[config.mk]
export PLATFORM = asap7
export DESIGN_NAME = core_sequencer
export DESIGN_NICKNAME = d
export VERILOG_FILES = /design/src/rtl/core_pkg.sv /design/src/rtl/bus_watchdog.sv /design/src/rtl/core_sequencer.sv
export SDC_FILE = /design/constraint.sdc
export NUM_CORES = 1
export LEC_CHECK = 0
export ABC_AREA = 1
export BUFFER_PORTS_ARGS = -buffer_cell BUFx2_ASAP7_75t_R
export CAP_MARGIN = 40
export CORE_ASPECT_RATIO = 0.9
export CORE_MARGIN = 0.75
export CORE_UTILIZATION = 51
export CORNER = BC
export CTS_CLUSTER_DIAMETER = 40
export DETAILED_ROUTE_END_ITERATION = 12
export GPL_TIMING_DRIVEN = 0
export PLACE_DENSITY = 0.78
export RECOVER_POWER = 100
export SLEW_MARGIN = 20
export SYNTH_ARGS = -nofsm -noshare
export SYNTH_HDL_FRONTEND = slang
export SYNTH_SLANG_ARGS = --single-unit
[constraint.sdc]
# times in ps, capacitances in fF
create_clock -name i_clk -period 480 [get_ports i_clk]
set_clock_uncertainty 5 [all_clocks]
set_input_delay 24 -clock i_clk [delete_from_list [all_inputs] [get_ports i_clk]]
set_output_delay 24 -clock i_clk [all_outputs]
set_load 3 [all_outputs]
[src/rtl/core_pkg.sv]
// Shared types and constants for the multicycle RV32 sequencer.
package core_pkg;

   typedef enum logic [2:0] {
      S_BOOT,
      S_FETCH,
      S_EXEC,
      S_MEM,
      S_WB,
      S_TRAP
   } seq_state_e;

   typedef enum logic [1:0] {
      CAUSE_NONE     = 2'd0,
      CAUSE_ILLEGAL  = 2'd1,
      CAUSE_MISALIGN = 2'd2,
      CAUSE_TIMEOUT  = 2'd3
   } trap_cause_e;

   localparam logic [4:0] OP_LOAD  = 5'b00000;
   localparam logic [4:0] OP_STORE = 5'b01000;

endpackage

[src/rtl/bus_watchdog.sv]
// Counts cycles a memory request waits for ack; flags expiry when the wait budget is used up.
module bus_watchdog #(
   parameter int unsigned TIMEOUT = 255
) (
   input  logic i_clk,
   input  logic i_rst,
   input  logic i_clear,
   input  logic i_wait,
   output logic o_expired
);

   localparam logic [7:0] LIMIT = 8'(TIMEOUT);

   logic [7:0] count;

   always_ff @(posedge i_clk or posedge i_rst) begin
      if (i_rst)        count <= 8'd0;
      else if (i_clear) count <= 8'd0;
      else if (i_wait)  count <= count + 8'd1;
   end

   assign o_expired = i_wait && (count == LIMIT);

endmodule

[src/rtl/core_sequencer.sv]
// Multicycle FETCH/EXEC/MEM/WB sequencer: owns PC and IR, arbitrates the single memory port, retires instructions.
module core_sequencer
   import core_pkg::*;
#(
   parameter logic [31:0] RESET_PC = 32'h0000_0000,
   parameter int unsigned TIMEOUT  = 255
) (
   input  logic        i_clk,
   input  logic        i_rst,
   output logic        o_mem_req,
   output logic        o_mem_we,
   output logic [31:0] o_mem_addr,
   output logic [31:0] o_mem_wdata,
   input  logic        i_mem_ack,
   input  logic [31:0] i_mem_rdata,
   output logic [31:0] o_inst,
   output logic [31:0] o_pc,
   input  logic        i_rwrite,
   input  logic        i_mwrite,
   input  logic        i_rsel,
   input  logic [31:0] i_alu_result,
   input  logic [31:0] i_store_data,
   input  logic        i_pc_load,
   input  logic [31:0] i_pc_target,
   output logic [31:0] o_load_data,
   output logic        o_rf_we,
   output logic        o_trap,
   output logic [1:0]  o_trap_cause,
   output logic [31:0] o_retired
);

   seq_state_e  state, state_nx;
   trap_cause_e cause, cause_nx;
   logic [31:0] pc, ir, alu_q, wdata_q, load_q, retired;
   logic        rwrite_q, mwrite_q, rsel_q;
   logic        req, expired, misalign, illegal;

   // req is decoded from state so an async reset drops it immediately
   assign req      = (state == S_FETCH) || (state == S_MEM);
   assign illegal  = ir[1:0] != 2'b11;
   assign misalign = i_pc_load && (i_pc_target[1:0] != 2'b00);

   bus_watchdog #(.TIMEOUT(TIMEOUT)) u_watchdog (
      .i_clk     (i_clk),
      .i_rst     (i_rst),
      .i_clear   (!req),
      .i_wait    (req && !i_mem_ack),
      .o_expired (expired)
   );

   always_comb begin
      state_nx = state;
      cause_nx = CAUSE_NONE;
      case (state)
         S_BOOT:  state_nx = S_FETCH;
         S_FETCH: begin
            if (i_mem_ack) state_nx = S_EXEC;
            else if (expired) begin
               state_nx = S_TRAP;
               cause_nx = CAUSE_TIMEOUT;
            end
         end
         S_EXEC: begin
            if (illegal) begin
               state_nx = S_TRAP;
               cause_nx = CAUSE_ILLEGAL;
            end else if (i_rsel || i_mwrite) state_nx = S_MEM;
            else state_nx = S_WB;
         end
         S_MEM: begin
            if (i_mem_ack) state_nx = S_WB;
            else if (expired) begin
               state_nx = S_TRAP;
               cause_nx = CAUSE_TIMEOUT;
            end
         end
         S_WB: begin
            if (misalign) begin
               state_nx = S_TRAP;
               cause_nx = CAUSE_MISALIGN;
            end else state_nx = S_FETCH;
         end
         S_TRAP:  state_nx = S_TRAP;
         default: state_nx = S_BOOT;
      endcase
   end

   always_ff @(posedge i_clk or posedge i_rst) begin
      if (i_rst) begin
         state <= S_BOOT;
         cause <= CAUSE_NONE;
      end else begin
         state <= state_nx;
         if (state != S_TRAP && state_nx == S_TRAP) cause <= cause_nx;
      end
   end

   always_ff @(posedge i_clk or posedge i_rst) begin
      if (i_rst) begin
         pc       <= RESET_PC;
         ir       <= 32'h0;
         alu_q    <= 32'h0;
         wdata_q  <= 32'h0;
         load_q   <= 32'h0;
         retired  <= 32'h0;
         rwrite_q <= 1'b0;
         mwrite_q <= 1'b0;
         rsel_q   <= 1'b0;
      end else begin
         if (state == S_FETCH && i_mem_ack) ir <= i_mem_rdata;
         if (state == S_EXEC && !illegal) begin
            rwrite_q <= i_rwrite;
            mwrite_q <= i_mwrite;
            rsel_q   <= i_rsel;
            alu_q    <= i_alu_result;
            wdata_q  <= i_store_data;
         end
         if (state == S_MEM && i_mem_ack && rsel_q) load_q <= i_mem_rdata;
         if (state == S_WB && !misalign) begin
            pc      <= i_pc_load ? i_pc_target : pc + 32'd4;
            retired <= retired + 32'd1;
         end
      end
   end

   assign o_mem_req    = req;
   assign o_mem_we     = (state == S_MEM) && mwrite_q;
   assign o_mem_addr   = (state == S_FETCH) ? pc : ((state == S_MEM) ? alu_q : 32'h0);
   assign o_mem_wdata  = wdata_q;
   assign o_inst       = ir;
   assign o_pc         = pc;
   assign o_load_data  = load_q;
   assign o_rf_we      = (state == S_WB) && rwrite_q && !misalign;
   assign o_trap       = (state == S_TRAP);
   assign o_trap_cause = cause;
   assign o_retired    = retired;

endmodule
==> results of run 1 <==
[layer usage]
| layer | share of wire [%] | vias up | routed length, um |
|---|---|---|---|
| M6 | 0 | 2 | 0 |
| M5 | 5.0 | 2 | 253 |
| M2 | 31 | 8407 | 1560 |
| M1 | - | 5809 | - |
| M7 | 0.020 | - | 1 |
| M4 | 13 | 301 | 638 |
| M3 | 52 | 1519 | 2610 |
[worst reg2reg max path: cells and delay by family (launching register included)]
| family | cells | stage delay (ps) |
|---|---|---|
| buffers and inverters | 5 | 130 |
| AND/OR/NAND/NOR | 3 | 81 |
| flip-flops | 1 | 49 |
| AO/OA/AOI/OAI | 2 | 31 |
[flip-flops by register name, indices dropped and copies added (netlist names)]
register          flops
alu_q                32
mwrite_q              1
o_inst               32
o_load_data          32
o_mem_wdata          32
o_pc                 32
o_retired            32
o_trap_cause          2
rsel_q                1
rwrite_q              1
state                 3
u_watchdog.count      8
[worst max path at each step]
stage                                        to  slack [ps]  depth (start not counted)
after CTS                               o_rf_we         171                          6
after floorplan            alu_q[0]$_DFFE_PP0P_          57                          1
after detailed placement                o_rf_we         250                          6
final                                   o_rf_we         144                          7
after global placement    alu_q[27]$_DFFE_PP0P_         -66                          2
after global routing                    o_rf_we         131                          7
[per-stage QoR]
step	power, mW	setup TNS, ps
floorplan	2.31	0
global route	3.76	0
finish	3.66	0
CTS	3.59	0
detailed placement	2.78	0
global placement	2.77	-10454
[power by group through the flow]
stage	registers, mW	clock network (mW)	logic (mW)
after floorplan	1.15	0	1.16
after global placement	1.17	0	1.60
after detailed placement	1.16	0	1.62
after CTS	1.15	0.610	1.83
after global routing	1.17	0.634	1.96
final	1.15	0.610	1.89
[repair_timing]
item,in CTS,in global routing
hold endpoints to repair,221,53
setup endpoints to repair,0,0
hold buffers,389,120
gates resized for setup,0,0
[kinds of logic (layout without fill, tap and decap cells)]
kind of cell           Yosys count  count (layout)  synth area share [%]
AND/OR/NAND/NOR                423             423                  23.2
other                            1             208                0.0263
flip-flops                     208             208                  47.5
AO/OA/AOI/OAI                  274             274                  17.7
XOR/XNOR                        25              25                  2.41
buffers and inverters          290            1180                  9.22
[final cells by class]
cell class,count,area (um^2)
buffer,55,4.10
clock buffer,41,6.69
clock inverter,4,0.321
fill,1470,77.1
inverter,235,10.3
multi-input combinational,722,71.6
sequential,208,78.8
tap,126,3.67
tie,208,9.10
timing repair buffer,845,61.6
[placed cells by master (no fill, tap or decap), types with 12 or more instances in the layout]
cell,n
NOR2x1_ASAP7_75t_R,142
AND3x1_ASAP7_75t_R,94
OA21x2_ASAP7_75t_R,45
AO21x1_ASAP7_75t_R,112
DFFASRHQNx1_ASAP7_75t_R,208
AOI22x1_ASAP7_75t_R,25
AND2x2_ASAP7_75t_R,12
TIEHIx1_ASAP7_75t_R,208
INVx1_ASAP7_75t_R,234
NAND2x1_ASAP7_75t_R,141
OAI21x1_ASAP7_75t_R,49
BUFx8_ASAP7_75t_R,26
XOR2x2_ASAP7_75t_R,25
BUFx2_ASAP7_75t_R,904
AO22x1_ASAP7_75t_R,32
==> reports/summary.md, run 1 <==
The run finished with clean final reports. Setup violations remaining at the end of the flow were counted as 0. STA classifies the critical path startpoint as a flip-flop. For this run, the leading register cell type out of synthesis is DFFASRHQNx1_ASAP7_75t_R. Worst hold endpoint: o_mem_wdata[7]$_DFFE_PP0P_. The distinct cell type count of the synthesized netlist was 35; the power density over the cells was 14900 nW/um^2. The detail-routed via count per cell is 6.56, and the fraction of final layout cells with drive strength greater than 1 is 44.8%. For the power dissipated by switching net loads, the log shows 1.48 mW.

The final hold violation count is 0, and the total number of vias is 16040. The clock passes through at most 3 buffers. The worst path buffer plus inverter count came out at 4. The effective utilization at floorplan is 51.4%, and the largest net degree at the start of global routing is 46. Worst min-delay path category: input pin to flip-flop.

The pre-antenna-repair detailed-routing pass consisted of 5 iterations. The number of max-slew violations in the final report was 0; the maximum frequency from static timing analysis was 2970 MHz. The post-route clock period utilization is 70.0%. For this run, the total global-route usage over all layers was measured as 14.7%. TritonCTS built the clock tree. The internal power of the cells totals 2.18 mW. The number of violations of the max-capacitance limit came out at 0. The tools report the instance area at placement as 205 um^2. The fraction of synthesized cell area taken by the top area cell type works out to 47.5%. The worst-case IR drop observed on VDD is 6420 uV.

After the first detailed-routing iteration, the DRC count stood at 300. Summing every instance area after synthesis gives 166 um^2. The number of diodes is 0.

In this run the tool buffered the top-level ports with 331 buffer cells. The largest single stage delay on the critical path is 49 ps. The largest individual stage delay along the critical path comes from the cell DFFASRHQNx1_ASAP7_75t_R.

Walking the worst path, the cells encountered are INVx1, NAND3x1, NOR2x1, INVx1, BUFx2, NOR2x1, BUFx2. Of the total power, the share spent switching nets is 40.5%. Depth of the CTS H-tree: 1. The maximum fanout along the worst path is 10, and the final-stage net count is 2435. The startpoint-to-endpoint class of the critical path was flip-flop to output pin. Summing all non-filler instances in the final layout gives an area of 246 um^2. Clock tree synthesis selected as its root buffer the cell BUFx4_ASAP7_75t_R.

The commonest cells after synthesis are INVx1_ASAP7_75t_R, DFFASRHQNx1_ASAP7_75t_R, NOR2x1_ASAP7_75t_R, NAND2x1_ASAP7_75t_R, AO21x1_ASAP7_75t_R. The logs give 451 ps for the data required time of the worst path and 307 ps for the data arrival at the endpoint of the critical path. The tools report the start point of the worst hold path as i_store_data[7].

The standby leakage power was 124 nW. The via count of the first global-routing pass is 14507. The number of placed cells counting well taps is 1890, and the reg2reg setup slack is 182 ps. The tools report the power share of the clock group as 16.7%. Summed over all instances, the cell type with the most area after synthesis is DFFASRHQNx1_ASAP7_75t_R. Global routing used 32.0% of the available M2 tracks. The average wire length per cell after detail routing is 2.07 um.

Cell family contributing the most delay on the critical path: buffers and inverters. Beginning of the critical path: state[2]$_DFF_PP0_. The region available for standard cell placement spans 323 um^2.

The most frequently used cell type in the post-synthesis netlist is INVx1_ASAP7_75t_R. Summed over all layers, the global routing overflow is 0. The run gives 144 ps as the final worst slack. Routability-driven placement finished with a final weighted congestion of 0.595. In this run the remaining antenna-violating nets after routing total 0. The measured slew at the worst slew-check pin is 172 ps.

The finished layout holds 2444 standard cells, fillers aside. In the global route stage, M3 resource usage came out at 31.7%. 333 I/O pins were placed. After legalization and detailed placement, the total HPWL measured 3220 um. After clock tree synthesis, the clock-pin slew on the worst setup and hold paths is 12 ps. In this run, synthesis produced a sequential element count of 208.

In the synthesized netlist the async set-or-reset flop fraction comes to 100%. Counting cells, the worst reg-to-reg path comes to 10. The tools report the source-to-sink clock delay at the later pin of the worst-skew pair as 74 ps.

The worst setup path is captured at an output pin. The initialized floorplan defines 63 standard-cell rows. The die area came out at 382 um^2. The average instance in the mapped netlist occupies 0.136 um^2. The tightest hold path in the finished design has a slack of 2.07 ps. The layer flagged by global routing as most heavily used is M2. Counting the buffers created by CTS gives 25. The proportion of power drawn by flip-flops and latches was 31.6%. The run gives 5060 um as the routed wire length.

In the post-synthesis netlist, the biggest area contributors are DFFASRHQNx1_ASAP7_75t_R, NOR2x1_ASAP7_75t_R, NAND2x1_ASAP7_75t_R, AO21x1_ASAP7_75t_R, INVx1_ASAP7_75t_R. The endpoint identified for the worst register-to-register timing path is o_pc[27]$_DFFE_PP0P_. For this run, design rule violations remaining after detail routing come to 0. The sequential-to-total area share from yosys stat was 47.5%.

The first global-routing pass estimated 7330 um of wire. Once the clock tree was built, the setup fixing pass inserted 0 buffers. The share of the core filled with cells is 76.2%. Setup repair after global routing left no endpoint under its margin. In this run the vertical extent of the chip is 18.6 um. The tools report the worst setup timing slack at the placement stage as 250 ps. CTS saw 208 sinks. The instance count along the most critical hold path works out to 6. The post-synthesis to final-layout area growth came out at 48.3%. In this run the tightest slew margin relative to its limit is 46.2%. Startpoint of the lowest-slack register-to-register path: state[2]$_DFF_PP0_. Of the total power, combinational logic draws 51.7%. The chip width was 20.5 um. The clock period could shrink to 336 ps.

Synthesis handed over a netlist of 1221 instances. The M4 capacity usage during global routing was 3.81%. The tools report the number of synthesis warnings as 1.
No activity file was read; power rests on OpenSTA's default activity.
==> inputs of run 2 (changes only) <==
- clock period: 480 -> 330 ps (I/O delays scaled with it)
==> run 2 against run 1 <==
  * First-iteration DRC count up 3.3%
  * Worst hold slack better by 2.5 ps
  * Final cell count up 4.5%
  * Clock power up 43%
  * Via count up 4.5%
  * Global-route usage up 0.14 points
  * Sequential cell count unchanged
==> reports/summary.md, run 2 (synthesized netlist as in run 1, its figures left out) <==
The library cell used most frequently in the layout, excluding fill and tap cells, is BUFx2_ASAP7_75t_R. The CTS root buffer was BUFx4_ASAP7_75t_R. The worst supply voltage drop on vdd was 9920 uV. In this design, the stage delay of the slowest critical-path cell is 49 ps. Setup violations remaining at the end of the flow were counted as 0. Counting every sink on the clock net gives 208.

The M2 wire length was 1620 um; the internal power contribution was 3.26 mW. The count of boundary I/O pins was 333. Traced cell by cell, the critical path runs through INVx1, NAND3x1, NOR2x2, BUFx2, NAND2x1, INVx1, BUFx12f, AOI22x1, BUFx2, OAI21x1, BUFx2. Summed over all layers, the routed wires come to 5420 um. Entering global routing, the biggest net connects 81 pins. The total overflow left after global routing is 0. Once detailed placement completed, the half-perimeter wirelength came to 3210 um. The number of max-slew violations in the final report is 0, and the vertical die dimension is 18.6 um. The filler cells instantiated in the layout total 1438. In the layout the commonest cells are BUFx2_ASAP7_75t_R, INVx1_ASAP7_75t_R, DFFASRHQNx1_ASAP7_75t_R, TIEHIx1_ASAP7_75t_R.

The detail-routed via count per cell works out to 6.56. In this run the cell area measured after placement is 204 um^2. TritonCTS created 24 clock buffers.

For this run, global-route usage on M3 was measured as 32.1%. The proportion of power drawn by flip-flops and latches came out at 30.9%. The tool flagged a number of max-cap violations equal to 0.

The M2 layer usage reported by global route was 32.0%; the chip width was 20.5 um. In the final timing run, aggregate negative setup slack is 0 ps. The iteration count of the initial detailed-routing pass was 4. The startpoint-to-endpoint class of the critical path was flip-flop to flip-flop. For the pin with the worst max-slew slack, the measured transition is 299 ps. For the standby leakage power, the log shows 130 nW. The source-to-sink clock delay at the later pin of the worst-skew pair is 72 ps. The number of setup buffers added after CTS is 0.

Setup repair after global routing left no endpoint under its margin. The run gives 0.600 as the weighted congestion reported at the end of routability-driven placement. For the power dissipated by switching net loads, the log shows 2.21 mW. Of the available clock period, the critical path in the final layout requires 90.8%. Detailed routing placed a total of 656 um of wire on M4. In the final layout, the multi-input gates occupy 71.6 um^2. The maximum frequency from static timing analysis is 3340 MHz. The tools report the via count of the first global-routing pass as 14451. The worst setup path is captured at a flip-flop. Cell occurring most often along the worst timing path: BUFx2_ASAP7_75t_R.

The first global-routing pass estimated 7350 um of wire. For the number of placed cells counting well taps, the log shows 1887. The flow ran to the end, and the final reports show no timing, DRC or antenna violations.

The run gives 363 ps as the data arrival at the endpoint of the critical path. The detailed router finished its first iteration with 310 violations. The tools report the effective utilization at floorplan as 51.4%. The cell family contributing the most delay on the critical path was buffers and inverters. Buffers placed on the I/O ports in this run total 331.

For this run, the post-layout net count is 2544. The logs give 16757 for the total number of vias and 3 for the buffer levels on the longest clock path. The repair_antennas step left the layout with diodes totalling 0. The count of nets left with antenna violations once routing finished came out at 0. The start point of the worst hold path is i_mem_rdata[12].

In this run the tightest slew margin relative to its limit is 6.68%. The power density over the cells works out to 21500 nW/um^2. The worst setup path is launched from a flip-flop. The beginning of the critical path was state[2]$_DFF_PP0_. After global routing, the most crowded layer is M3. Measured on the finished design, the core utilization comes to 78.7%.

Once layout is done, the placed cells without fillers occupy 255 um^2. The number of buffers and inverters on the critical path is 6. After detailed routing, the M3 layer carries 2850 um of wire. The depth of the CTS H-tree was 1; the overall routing resource usage was 14.8%. After clock tree synthesis, the clock-pin slew on the worst setup and hold paths is 13 ps. The tightest min-delay check is of the input pin to flip-flop type.

Global routing used 3.93% of the available M4 tracks. The floorplan row count is 63. Data required time of the worst path: 393 ps.

The clock period could shrink to 300 ps. Total core area: 323 um^2. Of the total power, the share spent switching nets is 40.4%.

The worst register-to-register path begins at state[2]$_DFF_PP0_. After detailed routing, the average wire length per cell comes to 2.12 um. The cell type of the slowest stage on the worst timing path is DFFASRHQNx1_ASAP7_75t_R. The die covers 382 um^2.

TritonCTS built the clock tree. The logs give 78.8 um^2 for the area used by sequential logic in the layout and 0 for the number of remaining DRC errors. The tools report the relative contribution of combinational cells to total power as 53.2%.

The final hold violation count was 0; the post-synthesis to final-layout area growth was 53.3%. The clock network burns 16.0% of the power. Of the cells placed in the final design, the portion with a size suffix greater than 1 is 47.3%. The maximum fanout along the worst path is 10.

The count of non-filler cells in the finished layout was 2553.
[run 2: cell type report]
class,count,area share [%]
clock buffers,44,2.68
repair buffers,955,27.4
tie cells,208,3.57
well taps,126,1.44
flip-flops and latches,208,31.0
plain buffers,55,1.78
inverters,235,4.04
multi-input cells,722,28.1
[run 2: per-layer routing]
metal	part of all wire [%]	vias up
M7	0	-
M5	5.3	2
M4	12	310
M1	-	6027
M6	0	0
M2	30	8886
M3	53	1532
[run 2: final timing paths]
path	endpoint	slack [ps]	depth (start not counted)
worst max register to register	o_pc[23]$_DFFE_PP0P_	30	11
worst min-delay path	o_load_data[12]$_DFFE_PP0P_	5	6
worst min register to register	o_trap_cause[1]$_DFFE_PP0P_	34	1
worst max-delay path	o_pc[23]$_DFFE_PP0P_	30	11
max in group asynchronous	o_mem_wdata[7]$_DFFE_PP0P_	186	7
min in group asynchronous	o_retired[4]$_DFFE_PP0P_	48	7
[run 2: worst reg2reg max path: stages, from the launching register on]
cell,delay (ps)
DFFASRHQNx1_ASAP7_75t_R,49
INVx1_ASAP7_75t_R,19
NAND3x1_ASAP7_75t_R,25
NOR2x2_ASAP7_75t_R,22
BUFx2_ASAP7_75t_R,20
NAND2x1_ASAP7_75t_R,22
INVx1_ASAP7_75t_R,45
BUFx12f_ASAP7_75t_R,34
AOI22x1_ASAP7_75t_R,16
BUFx2_ASAP7_75t_R,17
OAI21x1_ASAP7_75t_R,8
BUFx2_ASAP7_75t_R,15
[run 2: metrics by stage]
| step | total power [mW] | hold slack (ps) | setup WS (ps) |
|---|---|---|---|
| after global routing | 5.62 | 0.474 | 20.3 |
| after detailed placement | 4.04 | 24.8 | 107 |
| after CTS | 5.24 | -41.5 | 29.7 |
| after global placement | 4.02 | 24.7 | 38.1 |
| final | 5.47 | 4.61 | 30.5 |
| after floorplan | 3.35 | 11.5 | 116 |
[run 2: repair_timing]
| item | CTS | global route |
|---|---|---|
| hold buffers | 389 | 233 |
| hold endpoints to repair | 244 | 160 |
| gates resized for setup | 0 | 0 |
[run 2: power groups by stage]
stage / registers [mW] / logic (mW) / clock network [mW]
6_report: 1.69 / 2.91 / 0.874
5_1_grt: 1.71 / 3.00 / 0.905
4_1_cts: 1.68 / 2.69 / 0.872
3_5_place_dp: 1.69 / 2.34 / 0
3_3_place_gp: 1.70 / 2.32 / 0
2_1_floorplan: 1.66 / 1.69 / 0
